File: config.mk
export PLATFORM = ihp-sg13g2
export DESIGN_NAME = keypad_scan_fifo
export DESIGN_NICKNAME = d
export VERILOG_FILES = /design/src/rtl/keypad_scan_fifo.sv
export SDC_FILE = /design/constraint.sdc
export NUM_CORES = 1
export LEC_CHECK = 0
export BUFFER_PORTS_ARGS = -buffer_cell sg13g2_buf_2
export CORE_MARGIN = 20
export CORE_UTILIZATION = 45
export DETAILED_ROUTE_END_ITERATION = 10
export PLACE_DENSITY = 0.66
export REMOVE_ABC_BUFFERS = 1
export SETUP_SLACK_MARGIN = 0.2
export SYNTH_ARGS = -nofsm -noshare
export SYNTH_HDL_FRONTEND = slang
export SYNTH_SLANG_ARGS = --single-unit
File: constraint.sdc
create_clock -name i_clk -period 4.4 [get_ports i_clk]
set_input_delay 0.22 -clock i_clk [delete_from_list [all_inputs] [get_ports i_clk]]
set_output_delay 0.22 -clock i_clk [all_outputs]
set_load 0.05 [all_outputs]
File: src/rtl/keypad_scan_fifo.sv
// Keyboard matrix scanner: one-hot column strobes, synchronised row sampling,
// frame-based debounce with optional auto-repeat, and a key-code FIFO with a
// valid/ready pop interface.
module keypad_scan_fifo #(
   parameter int unsigned ROWS         = 4,
   parameter int unsigned COLS         = 4,
   parameter int unsigned SCAN_DIV     = 16,
   parameter int unsigned DEBOUNCE     = 3,
   parameter int unsigned FIFO_DEPTH   = 4,
   parameter int unsigned REPEAT_DELAY = 8,
   parameter int unsigned REPEAT_RATE  = 2
) (
   input  logic                            i_clk,
   input  logic                            i_rst_n,
   input  logic [ROWS-1:0]                 i_rows,
   output logic [COLS-1:0]                 o_cols,
   input  logic                            i_repeat_en,
   output logic                            o_key_valid,
   output logic [$clog2(ROWS*COLS)-1:0]    o_key_code,
   input  logic                            i_key_ready,
   output logic [$clog2(FIFO_DEPTH):0]     o_fifo_count,
   output logic                            o_overflow,
   input  logic                            i_overflow_clr
);

   localparam int unsigned KW   = $clog2(ROWS*COLS);
   localparam int unsigned SW   = $clog2(SCAN_DIV);
   localparam int unsigned CLW  = $clog2(COLS);
   localparam int unsigned PW   = $clog2(FIFO_DEPTH);
   localparam int unsigned CW   = $clog2(DEBOUNCE+1);
   localparam int unsigned RMAX = (REPEAT_DELAY > REPEAT_RATE) ? REPEAT_DELAY : REPEAT_RATE;
   localparam int unsigned RW   = $clog2(RMAX+1);

   localparam logic [SW-1:0]  SLOT_LAST = SW'(SCAN_DIV-1);
   localparam logic [CLW-1:0] COL_LAST  = CLW'(COLS-1);
   localparam logic [CW-1:0]  DEB_L     = CW'(DEBOUNCE);
   localparam logic [CW-1:0]  CNT_ONE   = CW'(1);
   localparam logic [RW-1:0]  DLY_L     = RW'(REPEAT_DELAY);
   localparam logic [RW-1:0]  RATE_L    = RW'(REPEAT_RATE);
   localparam logic [PW:0]    CNT_FULL  = (PW+1)'(FIFO_DEPTH);

   typedef enum logic [1:0] {StIdle, StCand, StHeld, StRelease} state_t;

   // ---------------------------------------------------------------- scan
   logic [ROWS-1:0] r_rows_s1, r_rows_s2;
   logic [SW-1:0]   r_slot;
   logic [CLW-1:0]  r_col;
   logic            w_sample, w_frame_end;
   logic [1:0]      w_col_hits, r_acc_hits, w_tot_hits;
   logic [2:0]      w_sum;
   logic [KW-1:0]   w_col_code, r_acc_code, w_tot_code;
   logic            w_none, w_single, w_multi;

   assign w_sample    = (r_slot == SLOT_LAST);
   assign w_frame_end = w_sample && (r_col == COL_LAST);

   // Two-flop synchroniser on the asynchronous row lines
   always_ff @(posedge i_clk or negedge i_rst_n) begin
      if (!i_rst_n) begin
         r_rows_s1 <= '0;
         r_rows_s2 <= '0;
      end else begin
         r_rows_s1 <= i_rows;
         r_rows_s2 <= r_rows_s1;
      end
   end

   // Slot/column counters and per-frame hit accumulator
   always_ff @(posedge i_clk or negedge i_rst_n) begin
      if (!i_rst_n) begin
         r_slot     <= '0;
         r_col      <= '0;
         r_acc_hits <= '0;
         r_acc_code <= '0;
      end else begin
         if (w_sample) begin
            r_slot <= '0;
            r_col  <= (r_col == COL_LAST) ? '0 : r_col + CLW'(1);
            if (w_frame_end) begin
               r_acc_hits <= '0;
               r_acc_code <= '0;
            end else begin
               r_acc_hits <= w_tot_hits;
               r_acc_code <= w_tot_code;
            end
         end else begin
            r_slot <= r_slot + SW'(1);
         end
      end
   end

   // One-hot column strobe from the column counter
   always_comb begin
      o_cols        = '0;
      o_cols[r_col] = 1'b1;
   end

   // Count hits in the current column (saturating at 2) and encode the hit key
   always_comb begin
      w_col_hits = 2'd0;
      w_col_code = '0;
      for (int r = 0; r < ROWS; r++) begin
         if (r_rows_s2[r]) begin
            if (w_col_hits != 2'd2) w_col_hits = w_col_hits + 2'd1;
            w_col_code = KW'(r * COLS) + KW'(r_col);
         end
      end
   end

   // Merge the current column into the frame totals; only meaningful on a sample
   always_comb begin
      w_sum      = {1'b0, r_acc_hits} + {1'b0, w_col_hits};
      w_tot_hits = (w_sum > 3'd2) ? 2'd2 : w_sum[1:0];
      w_tot_code = (r_acc_hits == 2'd0) ? w_col_code : r_acc_code;
      w_none     = (w_tot_hits == 2'd0);
      w_single   = (w_tot_hits == 2'd1);
      w_multi    = (w_tot_hits == 2'd2);
   end

   // ---------------------------------------------------------------- debounce FSM
   state_t        r_state, w_state_d;
   logic [KW-1:0] r_cand, w_cand_d;
   logic [CW-1:0] r_cnt, w_cnt_d, w_cnt_inc;
   logic [RW-1:0] r_rep, w_rep_d, w_rep_inc;
   logic          r_phase, w_phase_d;
   logic          w_push, w_match;

   assign w_cnt_inc = r_cnt + CW'(1);
   assign w_rep_inc = r_rep + RW'(1);
   assign w_match   = w_single && (w_tot_code == r_cand);

   // Next-state decode, evaluated only at frame end; the push is combinational so
   // the FIFO captures it on the frame-end edge itself
   always_comb begin
      w_state_d = r_state;
      w_cand_d  = r_cand;
      w_cnt_d   = r_cnt;
      w_rep_d   = r_rep;
      w_phase_d = r_phase;
      w_push    = 1'b0;
      if (w_frame_end) begin
         case (r_state)
            StIdle: begin
               if (w_single) begin
                  w_cand_d = w_tot_code;
                  if (DEBOUNCE == 1) begin
                     w_push    = 1'b1;
                     w_state_d = StHeld;
                     w_rep_d   = '0;
                     w_phase_d = 1'b0;
                  end else begin
                     w_state_d = StCand;
                     w_cnt_d   = CNT_ONE;
                  end
               end
            end
            StCand: begin
               if (w_match) begin
                  w_cnt_d = w_cnt_inc;
                  if (w_cnt_inc == DEB_L) begin
                     w_push    = 1'b1;
                     w_state_d = StHeld;
                     w_rep_d   = '0;
                     w_phase_d = 1'b0;
                  end
               end else if (w_single) begin
                  w_cand_d = w_tot_code;
                  w_cnt_d  = CNT_ONE;
               end else begin
                  w_state_d = StIdle;
               end
            end
            StHeld: begin
               if (w_match) begin
                  if (i_repeat_en) begin
                     // First repeat waits REPEAT_DELAY frames, later ones REPEAT_RATE
                     if (w_rep_inc == (r_phase ? RATE_L : DLY_L)) begin
                        w_push    = 1'b1;
                        w_rep_d   = '0;
                        w_phase_d = 1'b1;
                     end else begin
                        w_rep_d = w_rep_inc;
                     end
                  end else begin
                     w_rep_d   = '0;
                     w_phase_d = 1'b0;
                  end
               end else if (!w_multi) begin
                  w_cnt_d   = CNT_ONE;
                  w_state_d = (DEBOUNCE == 1) ? StIdle : StRelease;
               end
            end
            StRelease: begin
               if (w_match) begin
                  w_state_d = StHeld;
                  w_rep_d   = '0;
                  w_phase_d = 1'b0;
               end else begin
                  w_cnt_d = w_cnt_inc;
                  if (w_cnt_inc == DEB_L) w_state_d = StIdle;
               end
            end
            default: w_state_d = StIdle;
         endcase
      end
   end

   // Debounce state registers
   always_ff @(posedge i_clk or negedge i_rst_n) begin
      if (!i_rst_n) begin
         r_state <= StIdle;
         r_cand  <= '0;
         r_cnt   <= '0;
         r_rep   <= '0;
         r_phase <= 1'b0;
      end else begin
         r_state <= w_state_d;
         r_cand  <= w_cand_d;
         r_cnt   <= w_cnt_d;
         r_rep   <= w_rep_d;
         r_phase <= w_phase_d;
      end
   end

   // ---------------------------------------------------------------- FIFO
   logic [KW-1:0] r_mem [FIFO_DEPTH];
   logic [PW-1:0] r_wr_ptr, r_rd_ptr;
   logic [PW:0]   r_count;
   logic          r_overflow;
   logic          w_pop, w_full, w_wr, w_drop;

   assign w_pop  = o_key_valid && i_key_ready;
   assign w_full = (r_count == CNT_FULL);
   // A simultaneous pop frees the slot, so a push into a full FIFO still lands
   assign w_wr   = w_push && (!w_full || w_pop);
   assign w_drop = w_push && w_full && !w_pop;

   // Storage array; contents are masked on output while empty, so no reset
   always_ff @(posedge i_clk) begin
      if (w_wr) r_mem[r_wr_ptr] <= w_tot_code;
   end

   // Pointers, occupancy and sticky overflow (set beats clear)
   always_ff @(posedge i_clk or negedge i_rst_n) begin
      if (!i_rst_n) begin
         r_wr_ptr   <= '0;
         r_rd_ptr   <= '0;
         r_count    <= '0;
         r_overflow <= 1'b0;
      end else begin
         if (w_wr)  r_wr_ptr <= r_wr_ptr + PW'(1);
         if (w_pop) r_rd_ptr <= r_rd_ptr + PW'(1);
         case ({w_wr, w_pop})
            2'b10:   r_count <= r_count + (PW+1)'(1);
            2'b01:   r_count <= r_count - (PW+1)'(1);
            default: r_count <= r_count;
         endcase
         if (w_drop)              r_overflow <= 1'b1;
         else if (i_overflow_clr) r_overflow <= 1'b0;
      end
   end

   assign o_key_valid  = (r_count != '0);
   assign o_key_code   = o_key_valid ? r_mem[r_rd_ptr] : '0;
   assign o_fifo_count = r_count;
   assign o_overflow   = r_overflow;

endmodule

==> PnR_summary.wiki, run 1 <==
{| class="wikitable"
! Metric !! Value
|-
| Run status || finished with violations
|-
| Failing checks || fanout limit
|-
| Xor-xnor portion of the synthesized cell area || 3.75%
|-
| CTS Root Cell || sg13g2_buf_4
|-
| Initial cell density of the core || 46.7%
|-
| Lkg Pwr || 366 nW
|-
| Area of the mapped netlist || 5410 µm²
|-
| Max Clock Freq || 500 MHz
|-
| Count of cells resized by post-cts repair || 0
|-
| Worst hold margin || 86.0 ps
|-
| Total grt overflow || 0
|-
| Core region area || 11600 µm²
|-
| Largest delay share family, worst path || simple AND/OR/NAND/NOR gates
|-
| Critical Path AT || 2210 ps
|-
| Worst Skew || 4.77 ps
|-
| Crit-path cells || buf_1, nor2_2, o21ai_1, xor2_1, nor4_2, buf_1, and3_1, nor4_1, mux2_2
|-
| Share of post-route cells with drive strength above 1 || 13.5%
|-
| Final HPWL DP || 6.14 mm
|-
| Largest family of logic cells by synthesized area || simple AND/OR/NAND/NOR gates
|-
| Mean post-synth cell area || 18.3 µm²
|-
| Total count of hold-check failures in the final report || 0
|-
| Detailed router's first-iteration violation count || 129
|-
| Clock tree from TritonCTS || built
|-
| Residual DRC || 0
|-
| Well-Tap Cells || 0
|-
| Die Height || 150 µm
|-
| Peak VDD IR || 1.92 mV
|-
| Routability Congestion || 0.473
|-
| Critical-path cell with the highest stage delay || sg13g2_nor4_1
|-
| Number of endpoints failing setup at the final stage || 0
|-
| Total number of vias || 2179
|-
| Final cycle utilization of the critical path || 45.5%
|-
| Power per unit of standard cell area || 201 nW/µm²
|-
| Most common library cell in the layout ignoring fill and taps || sg13g2_dfrbpq_1
|-
| Final core utilization || 53.4%
|-
| Overall Global Routing Usage || 5.52%
|-
| Total Wirelength || 8.34 mm
|-
| Post-Layout Inst Area || 6190 µm²
|-
| Maxcap violations || 0
|-
| Startpoint type of the worst setup path || register
|-
| Seq/Total Area, Yosys || 51.6%
|-
| Sink count of the clock tree || 57
|-
| Path class of the lowest-slack min-delay path || input pin to register
|-
| Critical Setup Path Class || register to register
|-
| Highest-count cells in the layout ignoring fill and taps || sg13g2_dfrbpq_1 (57), sg13g2_inv_1 (28), sg13g2_nand2_1 (26), sg13g2_o21ai_1 (26), sg13g2_buf_2 (21)
|-
| Crit end category || register
|-
| Vias in the first global route || 2348
|-
| Layout fillers || 669
|-
| Data required time at the worst endpoint || 4610 ps
|-
| Post-CTS Setup Bufs || 0
|-
| Slew headroom || 80.3%
|-
| Mapped Cells || 296
|-
| Layout Area Growth over Synthesis || 14.3%
|-
| Highest fanout seen on the critical path || 8
|-
| Longest Clk Path Bufs || 2
|-
| Total Nets Final || 368
|-
| Pins over their fanout limit || 1
|-
| Number of CTS-inserted buffers || 17
|-
| Transition time at the pin with the least slew margin || 493 ps
|-
| Antenna diodes || 0
|-
| Max-slew violation total from the final report || 0
|-
| Simple-gate portion of the synthesized area || 22.4%
|-
| Synth warnings || 1
|-
| Ratio of routed vias to standard cells || 5.99
|-
| WP buf/inv || 2
|-
| Insertion delay to the later sink of the worst-skew pair || 330 ps
|-
| Setup repair after global routing missed its margin || no
|-
| Number of rows in the core area || 28
|-
| Cell type with the highest occurrence count on the critical path || sg13g2_buf_1
|-
| Largest stage delay on the critical path || 380 ps
|-
| Clock transition at the registers of the reported paths || 30 ps
|-
| Number of different library cells in the post-synthesis netlist || 34
|-
| Number of nets with antenna violations after routing || 0
|-
| Maximum number of pins on one net before global-route repair || 17
|-
| Count of port buffers added during placement || 21
|-
| Post-route setup TNS || 0 ps
|-
| Cell area after placement || 5690 µm²
|-
| H-tree Lvls || 4
|-
| Wire length of the first global-routing pass || 13.9 mm
|-
| #FFs+latches synth || 57
|-
| Number of antenna violations at the first check in global routing || 0
|-
| Drt wl/cell || 22.9 µm
|-
| Die X-Extent || 150 µm
|-
| Pre-antenna DRT Iters || 4
|-
| Min Clock Period, post-route || 2000 ps
|-
| Multiplexer area fraction after synthesis || 9.96%
|-
| Compound-gate portion of the synthesized area || 8.08%
|-
| Number of primary I/O pins || 22
|-
| Area of the die || 22400 µm²
|}
[path summary, 6_finish.rpt]
| check | depth (start not counted) | start | end | slack [ps] |
|---|---|---|---|---|
| worst max register to register | 9 | r_rows_s2[3] | r_cand[3] | 2400 |
| worst min-delay path | 3 | i_overflow_clr | o_overflow | 90 |
| max in group asynchronous | 3 | i_rst_n | r_cnt[0] | 3750 |
| worst max-delay path | 9 | r_rows_s2[3] | r_cand[3] | 2400 |
| min in group asynchronous | 1 | i_rst_n | r_rows_s2[0] | 110 |
| worst min register to register | 0 | r_rows_s1[0] | r_rows_s2[0] | 190 |
[area by class of cell]
type                            count  area (µm²)  share of cell area, %
Tie cell                           16         116                   1.88
Timing Repair Buffer               37         343                   5.54
Clock inverter                      7        38.1                  0.616
Sequential cell                    57        2790                   45.1
Inverter                           21         114                   1.85
Clock buffer                       17         392                   6.34
Multi-Input combinational cell    209        2390                   38.6
[where the power goes]
| part | switching, W | internal, W |
|---|---|---|
| clock network | 0.000151 | 0.000278 |
| logic | 0.0000274 | 0.0000532 |
| registers | 0.0000213 | 0.000715 |
| total | 0.000200 | 0.00105 |
[cell families (layout without fill, tap and decap cells)]
| logic type | Yosys count | in the layout |
|---|---|---|
| simple gates | 125 | 125 |
| flops | 57 | 57 |
| compound gates | 45 | 45 |
| buf+inv | 29 | 82 |
| mux | 25 | 25 |
| xor+xnor | 14 | 14 |
| other cells | 1 | 16 |
[sequential cells by signal, summed over array words and instances (netlist names), 3 cells and up]
register and cells:
o_fifo_count 3, r_acc_code 4, r_cand 4, r_mem 16, r_rep 4, r_rows_s1 4, r_rows_s2 4, r_slot 4
[cell usage after synthesis (all sizes together)]
library cell,n,share of area [%]
nand3b,6,1.4
nor3,4,0.67
nand2,26,3.5
nand3,7,1.2
mux2,21,7.1
inv,21,2.1
nor2b,10,1.7
xor2,4,1.1
nor4,9,2.4
nand4,9,1.8
a21oi,11,1.8
or3,3,0.70
mux4,4,2.8
nor2,19,2.7
and2,8,1.3
xnor2,10,2.7
and4,1,0.30
and3,7,1.6
nand2b,7,1.3
or2,7,1.2
or4,2,0.54
dfrbpq,57,52
a221oi,3,0.80
tiehi,1,0.13
o21ai,26,4.4
a22oi,3,0.60
buf,8,2.0
a21o,2,0.47
[timing repair]
action | CTS | global route
hold endpoints to repair | 4 | 0
hold buffers | 4 | 0
setup endpoints to repair | 0 | 0
[stage by stage]
stage | std cells | power (W) | setup slack (ps)
after floorplan | 303 | 0.000799 | 2390
after global placement | 336 | 0.000819 | 2480
after detailed placement | 336 | 0.000821 | 2380
after CTS | 364 | 0.00126 | 2350
after global routing | 364 | 0.00129 | 2180
final | 364 | 0.00125 | 2400
[routing by layer]
layer | GRT usage [%] | routed length [µm] | vias to the layer above
Metal4 | 0 | 73 | 0
Metal3 | 8.70 | 3580 | 18
Metal5 | 0 | 0 | -
Metal1 | - | - | 1201
Metal2 | 14.0 | 4690 | 960
[worst min-delay path, delay by kind of cell]
family	cells	cell delay [ps]
simple gates	1	60
buf+inv	1	50
compound gates	1	40
(Power assumes the default switching activity.)
==> inputs of run 2 (changes only) <==
==> constraint.sdc (replaced) <==
create_clock -name i_clk -period 2.1 [get_ports i_clk]
set_input_delay 0.105 -clock i_clk [delete_from_list [all_inputs] [get_ports i_clk]]
set_output_delay 0.105 -clock i_clk [all_outputs]
set_load 0.05 [all_outputs]
==> run 2 against run 1 <==
Effect of this change: the run still ends with fanout limit unresolved; final cell count rose by 3.3%; worst hold slack got worse by 18 ps; setup slack got worse by 2100 ps; via count rose by 1.9%; core utilization rose by 1.0 points; sequential share of layout area fell by 0.83 points; clock-buffer cell count did not move; global-route usage barely moved; flip-flop and latch count did not move; non-clock buffer count rose by 12; critical path depth rose by 1; clock power rose by 110%; critical path type unchanged; largest power group unchanged.
==> PnR_summary.wiki, run 2 (same netlist as run 1, synthesis figures left out) <==
{| class="wikitable"
! Metric !! Value
|-
| Metal3 routed WL || 3.63 mm
|-
| Final core utilization || 54.4%
|-
| Number of nets with antenna violations after routing || 0
|-
| Insertion delay to the later sink of the worst-skew pair || 330 ps
|-
| Initial cell density of the core || 46.7%
|-
| Setup repair after global routing missed its margin || no
|-
| Layout fillers || 635
|-
| Pre-antenna DRT Iters || 4
|-
| Max Clock Freq || 565 MHz
|-
| Highest fanout seen on the critical path || 6
|-
| Pins over their fanout limit || 1
|-
| Lkg Pwr || 365 nW
|-
| Number of flip-flops under the largest register name || 16
|-
| Detailed router's first-iteration violation count || 103
|-
| H-tree Lvls || 4
|-
| Data required time at the worst endpoint || 2310 ps
|-
| Startpoint type of the worst setup path || register
|-
| Drt wl/cell || 22.2 µm
|-
| Worst hold margin || 67.6 ps
|-
| Maximum number of pins on one net before global-route repair || 17
|-
| Wire length of the first global-routing pass || 13.7 mm
|-
| Ratio of routed vias to standard cells || 5.90
|-
| Layout Area Growth over Synthesis || 16.4%
|-
| Share of post-route cells with drive strength above 1 || 13.8%
|-
| Worst Skew || 4.37 ps
|-
| Part of the power in the clock network || 34.4%
|-
| Highest-count cells in the layout ignoring fill and taps || sg13g2_dfrbpq_1 (57), sg13g2_inv_1 (28), sg13g2_nand2_1 (26), sg13g2_o21ai_1 (26), sg13g2_buf_2 (23)
|-
| Critical Path AT || 1980 ps
|-
| Combined flip-flop and latch cell area || 2790 µm²
|-
| Most common library cell in the layout ignoring fill and taps || sg13g2_dfrbpq_1
|-
| Final cycle utilization of the critical path || 84.2%
|-
| Sequential share of power || 58.8%
|-
| Total area of multi-input combinational cells || 2390 µm²
|-
| Register with the highest flop count || r_mem
|-
| Post-Layout Inst Area || 6300 µm²
|-
| Well-Tap Cells || 0
|-
| Number of endpoints failing setup at the final stage || 0
|-
| Max-slew violation total from the final report || 0
|-
| CTS Root Cell || sg13g2_buf_4
|-
| Number of primary I/O pins || 22
|-
| Transition time at the pin with the least slew margin || 400 ps
|-
| Number of rows in the core area || 28
|-
| Total Wirelength || 8.35 mm
|-
| Routability Congestion || 0.478
|-
| Detail Route Metal4 WL || 288 µm
|-
| Total number of vias || 2220
|-
| Residual DRC || 0
|-
| Die X-Extent || 150 µm
|-
| Vias in the first global route || 2304
|-
| Min Clock Period, post-route || 1770 ps
|-
| Peak VDD IR || 5.38 mV
|-
| Final HPWL DP || 6.13 mm
|-
| Count of port buffers added during placement || 21
|-
| Beginning of the critical path || r_acc_hits[0]
|-
| Source of the worst hold timing path || i_key_ready
|-
| Power share of the combinational group || 6.7%
|-
| Failing checks || fanout limit
|-
| Maxcap violations || 0
|-
| Switching pwr || 0.000422 W
|-
| Clock transition at the registers of the reported paths || 30 ps
|-
| Total grt overflow || 0
|-
| Critical Setup Path Class || register to register
|-
| Wl on Metal2 || 4.43 mm
|-
| Sw Ratio || 16.1%
|-
| Crit end category || register
|-
| Post-route setup TNS || 0 ps
|-
| Slew headroom || 84.1%
|-
| Number of antenna violations at the first check in global routing || 0
|-
| Total count of hold-check failures in the final report || 0
|-
| Cell area after placement || 5750 µm²
|-
| Number of CTS-inserted buffers || 17
|-
| Sink count of the clock tree || 57
|-
| Internal portion of total power || 0.00220 W
|-
| Clock tree from TritonCTS || built
|-
| Core region area || 11600 µm²
|-
| RR Startpoint || r_acc_hits[0]
|-
| Longest Clk Path Bufs || 2
|-
| Area of the die || 22400 µm²
|-
| Run status || finished with violations
|-
| Power per unit of standard cell area || 416 nW/µm²
|-
| Path class of the lowest-slack min-delay path || input pin to register
|-
| Overall Global Routing Usage || 5.54%
|-
| Die Height || 150 µm
|-
| Total Nets Final || 380
|-
| Antenna diodes || 0
|}
## run 2: layer usage
metal	track usage, %	share of wire (%)	vias up
Metal3	8.79	43	42
Metal4	0.356	3.4	0
Metal5	0	0	-
Metal1	-	-	1227
Metal2	13.6	53	951
## run 2: area by class of cell
class                      instances  share of cell area (%)
multi-input combinational        209                    37.9
clock inverter                     7                   0.605
tie                               16                    1.84
sequential                        57                    44.3
inverter                          21                    1.81
clock buffer                      17                    6.22
timing repair buffer              49                    7.28
## run 2: power groups by stage
stage	sequential, W	combinational (W)	clock (W)
after floorplan	0.00154	0.000129	0
after global placement	0.00155	0.000167	0
after detailed placement	0.00156	0.000168	0
after CTS	0.00154	0.000175	0.000925
after global routing	0.00154	0.000188	0.000970
final	0.00154	0.000176	0.000902
## run 2: critical path: stages (launching register included)
cell	delay (ps)
sg13g2_dfrbpq_1	230
sg13g2_or2_1	140
sg13g2_buf_1	150
sg13g2_nand2_1	130
sg13g2_and3_1	120
sg13g2_nor4_2	240
sg13g2_buf_1	170
sg13g2_and3_1	140
sg13g2_nor4_1	40
sg13g2_buf_1	140
sg13g2_mux2_2	160
## run 2: per-stage QoR
stage / power [W] / cells / setup WS [ps]
after CTS: 0.00264 / 373 / 269
after global routing: 0.00270 / 376 / 207
after detailed placement: 0.00172 / 343 / 299
after global placement: 0.00172 / 343 / 353
final: 0.00262 / 376 / 331
after floorplan: 0.00167 / 303 / 93.5
## run 2: timing repair
action	4_1_cts	5_1_grt
resized for setup	0	1
hold buffers	6	0
hold endpoints to repair	8	0
setup buffers	0	3
setup endpoints to repair	0	20
## run 2: final timing paths
check,end,slack (ps),cells after the start
worst max-delay path,r_cand[3],330,10
worst min-delay path,o_fifo_count[0],70,4
worst max register to register,r_cand[3],330,10
worst min register to register,r_rows_s2[2],190,0
max in group asynchronous,r_acc_code[2],1270,4
min in group asynchronous,r_phase,360,2
==> inputs of run 3 (changes only) <==
--- a/config.mk
+++ b/config.mk
@@ -5,6 +5,7 @@
 export SDC_FILE = /design/constraint.sdc
 export NUM_CORES = 1
 export LEC_CHECK = 0
+export ABC_AREA = 1
 export BUFFER_PORTS_ARGS = -buffer_cell sg13g2_buf_2
 export CORE_MARGIN = 20
 export CORE_UTILIZATION = 45
==> constraint.sdc (replaced) <==
create_clock -name i_clk -period 1.8 [get_ports i_clk]
set_input_delay 0.09 -clock i_clk [delete_from_list [all_inputs] [get_ports i_clk]]
set_output_delay 0.09 -clock i_clk [all_outputs]
set_load 0.05 [all_outputs]
==> run 3 against run 2 <==
Effect of this change: the flow still finishes with violations (fanout limit); first-iteration DRC count is 1.9% higher; sequential power grew 14%; power up 14%; sequential share of layout area rose by 0.14 points; clock-buffer cell count is the same; critical endpoint is now r_rep[3]; die area down 2.2%; core utilization rose by 3.1 points; worst hold slack worse by 31 ps; design area rose by 0.14%; global-route usage about the same; highest routed layer unchanged.
==> PnR_summary.wiki, run 3 <==
{| class="wikitable"
! Metric !! Value
|-
| Run status || finished with violations
|-
| Failing checks || fanout limit
|-
| Critical Setup Path Class || register to register
|-
| Initial cell density of the core || 47.8%
|-
| Ratio of routed vias to standard cells || 5.41
|-
| Share of post-route cells with drive strength above 1 || 18.4%
|-
| Lkg Pwr || 322 nW
|-
| Pre-antenna DRT Iters || 4
|-
| Simple-gate portion of the synthesized area || 25.9%
|-
| Total Wirelength || 8.26 mm
|-
| Crit-path cells || nor2_2, nand2_2, nand2_2, nand3_1, nand2_1, nand3_1, nor2_2, buf_2, nand2_1, o21ai_1, and2_2, buf_1, o21ai_1
|-
| Layout Area Growth over Synthesis || 20.2%
|-
| Vias in the first global route || 2372
|-
| Max Clock Freq || 667 MHz
|-
| Multiplexer area fraction after synthesis || 0.346%
|-
| Well-Tap Cells || 0
|-
| Number of different library cells in the post-synthesis netlist || 28
|-
| Hold Crit Depth || 3
|-
| Compound-gate portion of the synthesized area || 10.4%
|-
| Top post-synthesis cells by count || sg13g2_nand2_1 (76), sg13g2_dfrbpq_1 (57), sg13g2_inv_1 (47)
|-
| Mapped Cells || 351
|-
| Sink count of the clock tree || 57
|-
| Critical Path AT || 1710 ps
|-
| RR Startpoint || r_rows_s2[3]
|-
| Combined flip-flop and latch cell area || 2810 µm²
|-
| H-tree Lvls || 4
|-
| Count of port buffers added during placement || 21
|-
| Number of endpoints failing setup at the final stage || 0
|-
| Largest stage delay on the critical path || 190 ps
|-
| WP buf/inv || 2
|-
| Highest fanout seen on the critical path || 7
|-
| Routability Congestion || 0.479
|-
| Longest Clk Path Bufs || 2
|-
| Clock transition at the registers of the reported paths || 30 ps
|-
| Final core utilization || 57.5%
|-
| Mean post-synth cell area || 15.0 µm²
|-
| Number of CTS-inserted buffers || 17
|-
| Slew headroom || 88.0%
|-
| Register with the highest flop count || r_mem
|-
| Leading register cell type out of synthesis || sg13g2_dfrbpq_1
|-
| Worst-case reg-to-reg path depth || 13
|-
| Detailed router's first-iteration violation count || 105
|-
| Highest-count cells in the layout ignoring fill and taps || sg13g2_nand2_1 (67), sg13g2_inv_1 (51), sg13g2_dfrbpq_1 (50), sg13g2_o21ai_1 (43), sg13g2_nor2_1 (27)
|-
| Leading cell types by total area after synthesis || sg13g2_dfrbpq_1 (53%), sg13g2_nand2_1 (11%), sg13g2_o21ai_1 (7.4%)
|-
| Area of the mapped netlist || 5250 µm²
|-
| Wire length of the first global-routing pass || 13.6 mm
|-
| Final Worst Setup Slack || 301 ps
|-
| Worst-case hold path end point || r_rd_ptr[0]
|-
| Min Clock Period, post-route || 1500 ps
|-
| Setup slack of the most critical reg-to-reg path || 300 ps
|-
| Fraction of synthesized cell area taken by the top area cell type || 53.2%
|-
| Synth warnings || 1
|-
| Final HPWL DP || 6.16 mm
|-
| Total Nets Final || 444
|-
| Layout fillers || 619
|-
| Xor-xnor portion of the synthesized cell area || 3.04%
|-
| Peak VDD IR || 7.39 mV
|-
| Final cycle utilization of the critical path || 83.3%
|-
| Die Height || 148 µm
|-
| Maxcap violations || 0
|-
| Clock tree from TritonCTS || built
|-
| Core region area || 11000 µm²
|-
| Max-slew violation total from the final report || 0
|-
| Overall Power || 0.00300 W
|-
| Setup repair after global routing missed its margin || yes
|-
| Path class of the lowest-slack min-delay path || input pin to register
|-
| Seq/Total Area, Yosys || 53.2%
|-
| Maximum number of pins on one net before global-route repair || 17
|-
| #FFs+latches synth || 57
|-
| Antenna diodes || 0
|-
| Source of the worst hold timing path || i_key_ready
|-
| Transition time at the pin with the least slew margin || 301 ps
|-
| Most common library cell in the layout ignoring fill and taps || sg13g2_nand2_1
|-
| Number of antenna violations at the first check in global routing || 0
|-
| Die X-Extent || 148 µm
|-
| Number of rows in the core area || 27
|-
| Number of flip-flops under the largest register name || 16
|-
| Total area of multi-input combinational cells || 2130 µm²
|-
| Cell accounting for the most synthesized area || sg13g2_dfrbpq_1
|-
| Total grt overflow || 0
|-
| Largest family of logic cells by synthesized area || simple AND/OR/NAND/NOR gates
|-
| Worst Skew || 2.42 ps
|-
| Startpoint type of the worst setup path || register
|-
| Number of primary I/O pins || 22
|-
| Drt wl/cell || 18.8 µm
|-
| Critical-path cell with the highest stage delay || sg13g2_dfrbpq_2
|-
| Residual DRC || 0
|-
| Power per unit of standard cell area || 475 nW/µm²
|-
| Area of the die || 21900 µm²
|-
| Total number of vias || 2379
|-
| Most frequent cell after synthesis || sg13g2_nand2_1
|-
| Largest delay share family, worst path || simple AND/OR/NAND/NOR gates
|-
| Pins over their fanout limit || 1
|-
| Post-route setup TNS || 0 ps
|-
| Overall Global Routing Usage || 5.52%
|-
| Terminus of the critical flop-to-flop path || r_rep[3]
|-
| Number of nets with antenna violations after routing || 0
|-
| Data required time at the worst endpoint || 2010 ps
|-
| Total count of hold-check failures in the final report || 0
|-
| Minimum setup slack after placement || 105 ps
|-
| Insertion delay to the later sink of the worst-skew pair || 330 ps
|-
| Crit end category || register
|-
| CTS Root Cell || sg13g2_buf_4
|}
==> run 3: final cells by class <==
cell class                 instances  share of cell area (%)
timing repair buffer              58                    8.83
tie                               16                    1.84
multi-input combinational        237                    33.8
clock buffer                      17                    6.21
clock inverter                     7                   0.604
sequential                        57                    44.5
inverter                          48                    4.31
==> run 3: kinds of logic (layout without fill, tap and decap cells) <==
family / after synthesis / in the layout
buffers and inverters: 56 / 130
other: 1 / 16
AOI/OAI and AO/OA: 59 / 59
DFF: 57 / 57
and+or+nand+nor: 166 / 166
muxes: 1 / 1
xor gates and xnor gates: 11 / 11
==> run 3: metal layers <==
layer | vias to the layer above | GRT usage [%] | wire (µm) | part of all wire [%]
Metal5 | - | 0 | 0 | 0
Metal4 | 0 | 0 | 113 | 1.4
Metal3 | 34 | 7.99 | 3270 | 40
Metal2 | 1026 | 15.0 | 4880 | 59
Metal1 | 1319 | - | - | -
==> run 3: through the flow <==
stage	cell area [µm²]	std cells	hold slack (ps)
2_1_floorplan	5250	358	122
3_3_place_gp	5550	394	182
3_5_place_dp	5550	394	182
4_1_cts	6140	429	27.4
5_1_grt	6310	440	29.2
6_report	6310	440	36.7
==> run 3: what timing repair did <==
| action | CTS | global route |
|---|---|---|
| hold endpoints to repair | 10 | 0 |
| resized for setup | 7 | 27 |
| pin swaps | 2 | 19 |
| setup buffers | 4 | 11 |
| setup endpoints to repair | 24 | 29 |
| hold buffers | 7 | 0 |
==> run 3: worst max path at each step <==
stage,start,endpoint,slack (ps),cells past startpoint
floorplan,r_acc_hits[1],r_mem[0][0],190,9
global placement,r_col[0],r_rep[1],170,14
detailed placement,r_col[0],r_mem[3][2],110,13
CTS,r_col[0],r_mem[3][2],200,13
global route,r_rows_s2[3],r_mem[3][2],140,12
finish,r_rows_s2[3],r_rep[3],300,13
==> run 3: report_power, final <==
part / switching (W) / internal, W / total (W)
registers: 0.0000207 / 0.00174 / 0.00176
clock network: 0.000363 / 0.000679 / 0.00104
logic: 0.000125 / 0.0000692 / 0.000194
==> run 3: worst register-to-register path: stages, from the launching register on <==
cell and delay (ps):
sg13g2_dfrbpq_2 190, sg13g2_nor2_2 100, sg13g2_nand2_2 90, sg13g2_nand2_2 60, sg13g2_nand3_1 70, sg13g2_nand2_1 40
sg13g2_nand3_1 130, sg13g2_nor2_2 110, sg13g2_buf_2 120, sg13g2_nand2_1 90, sg13g2_o21ai_1 80, sg13g2_and2_2 180
sg13g2_buf_1 80, sg13g2_o21ai_1 50
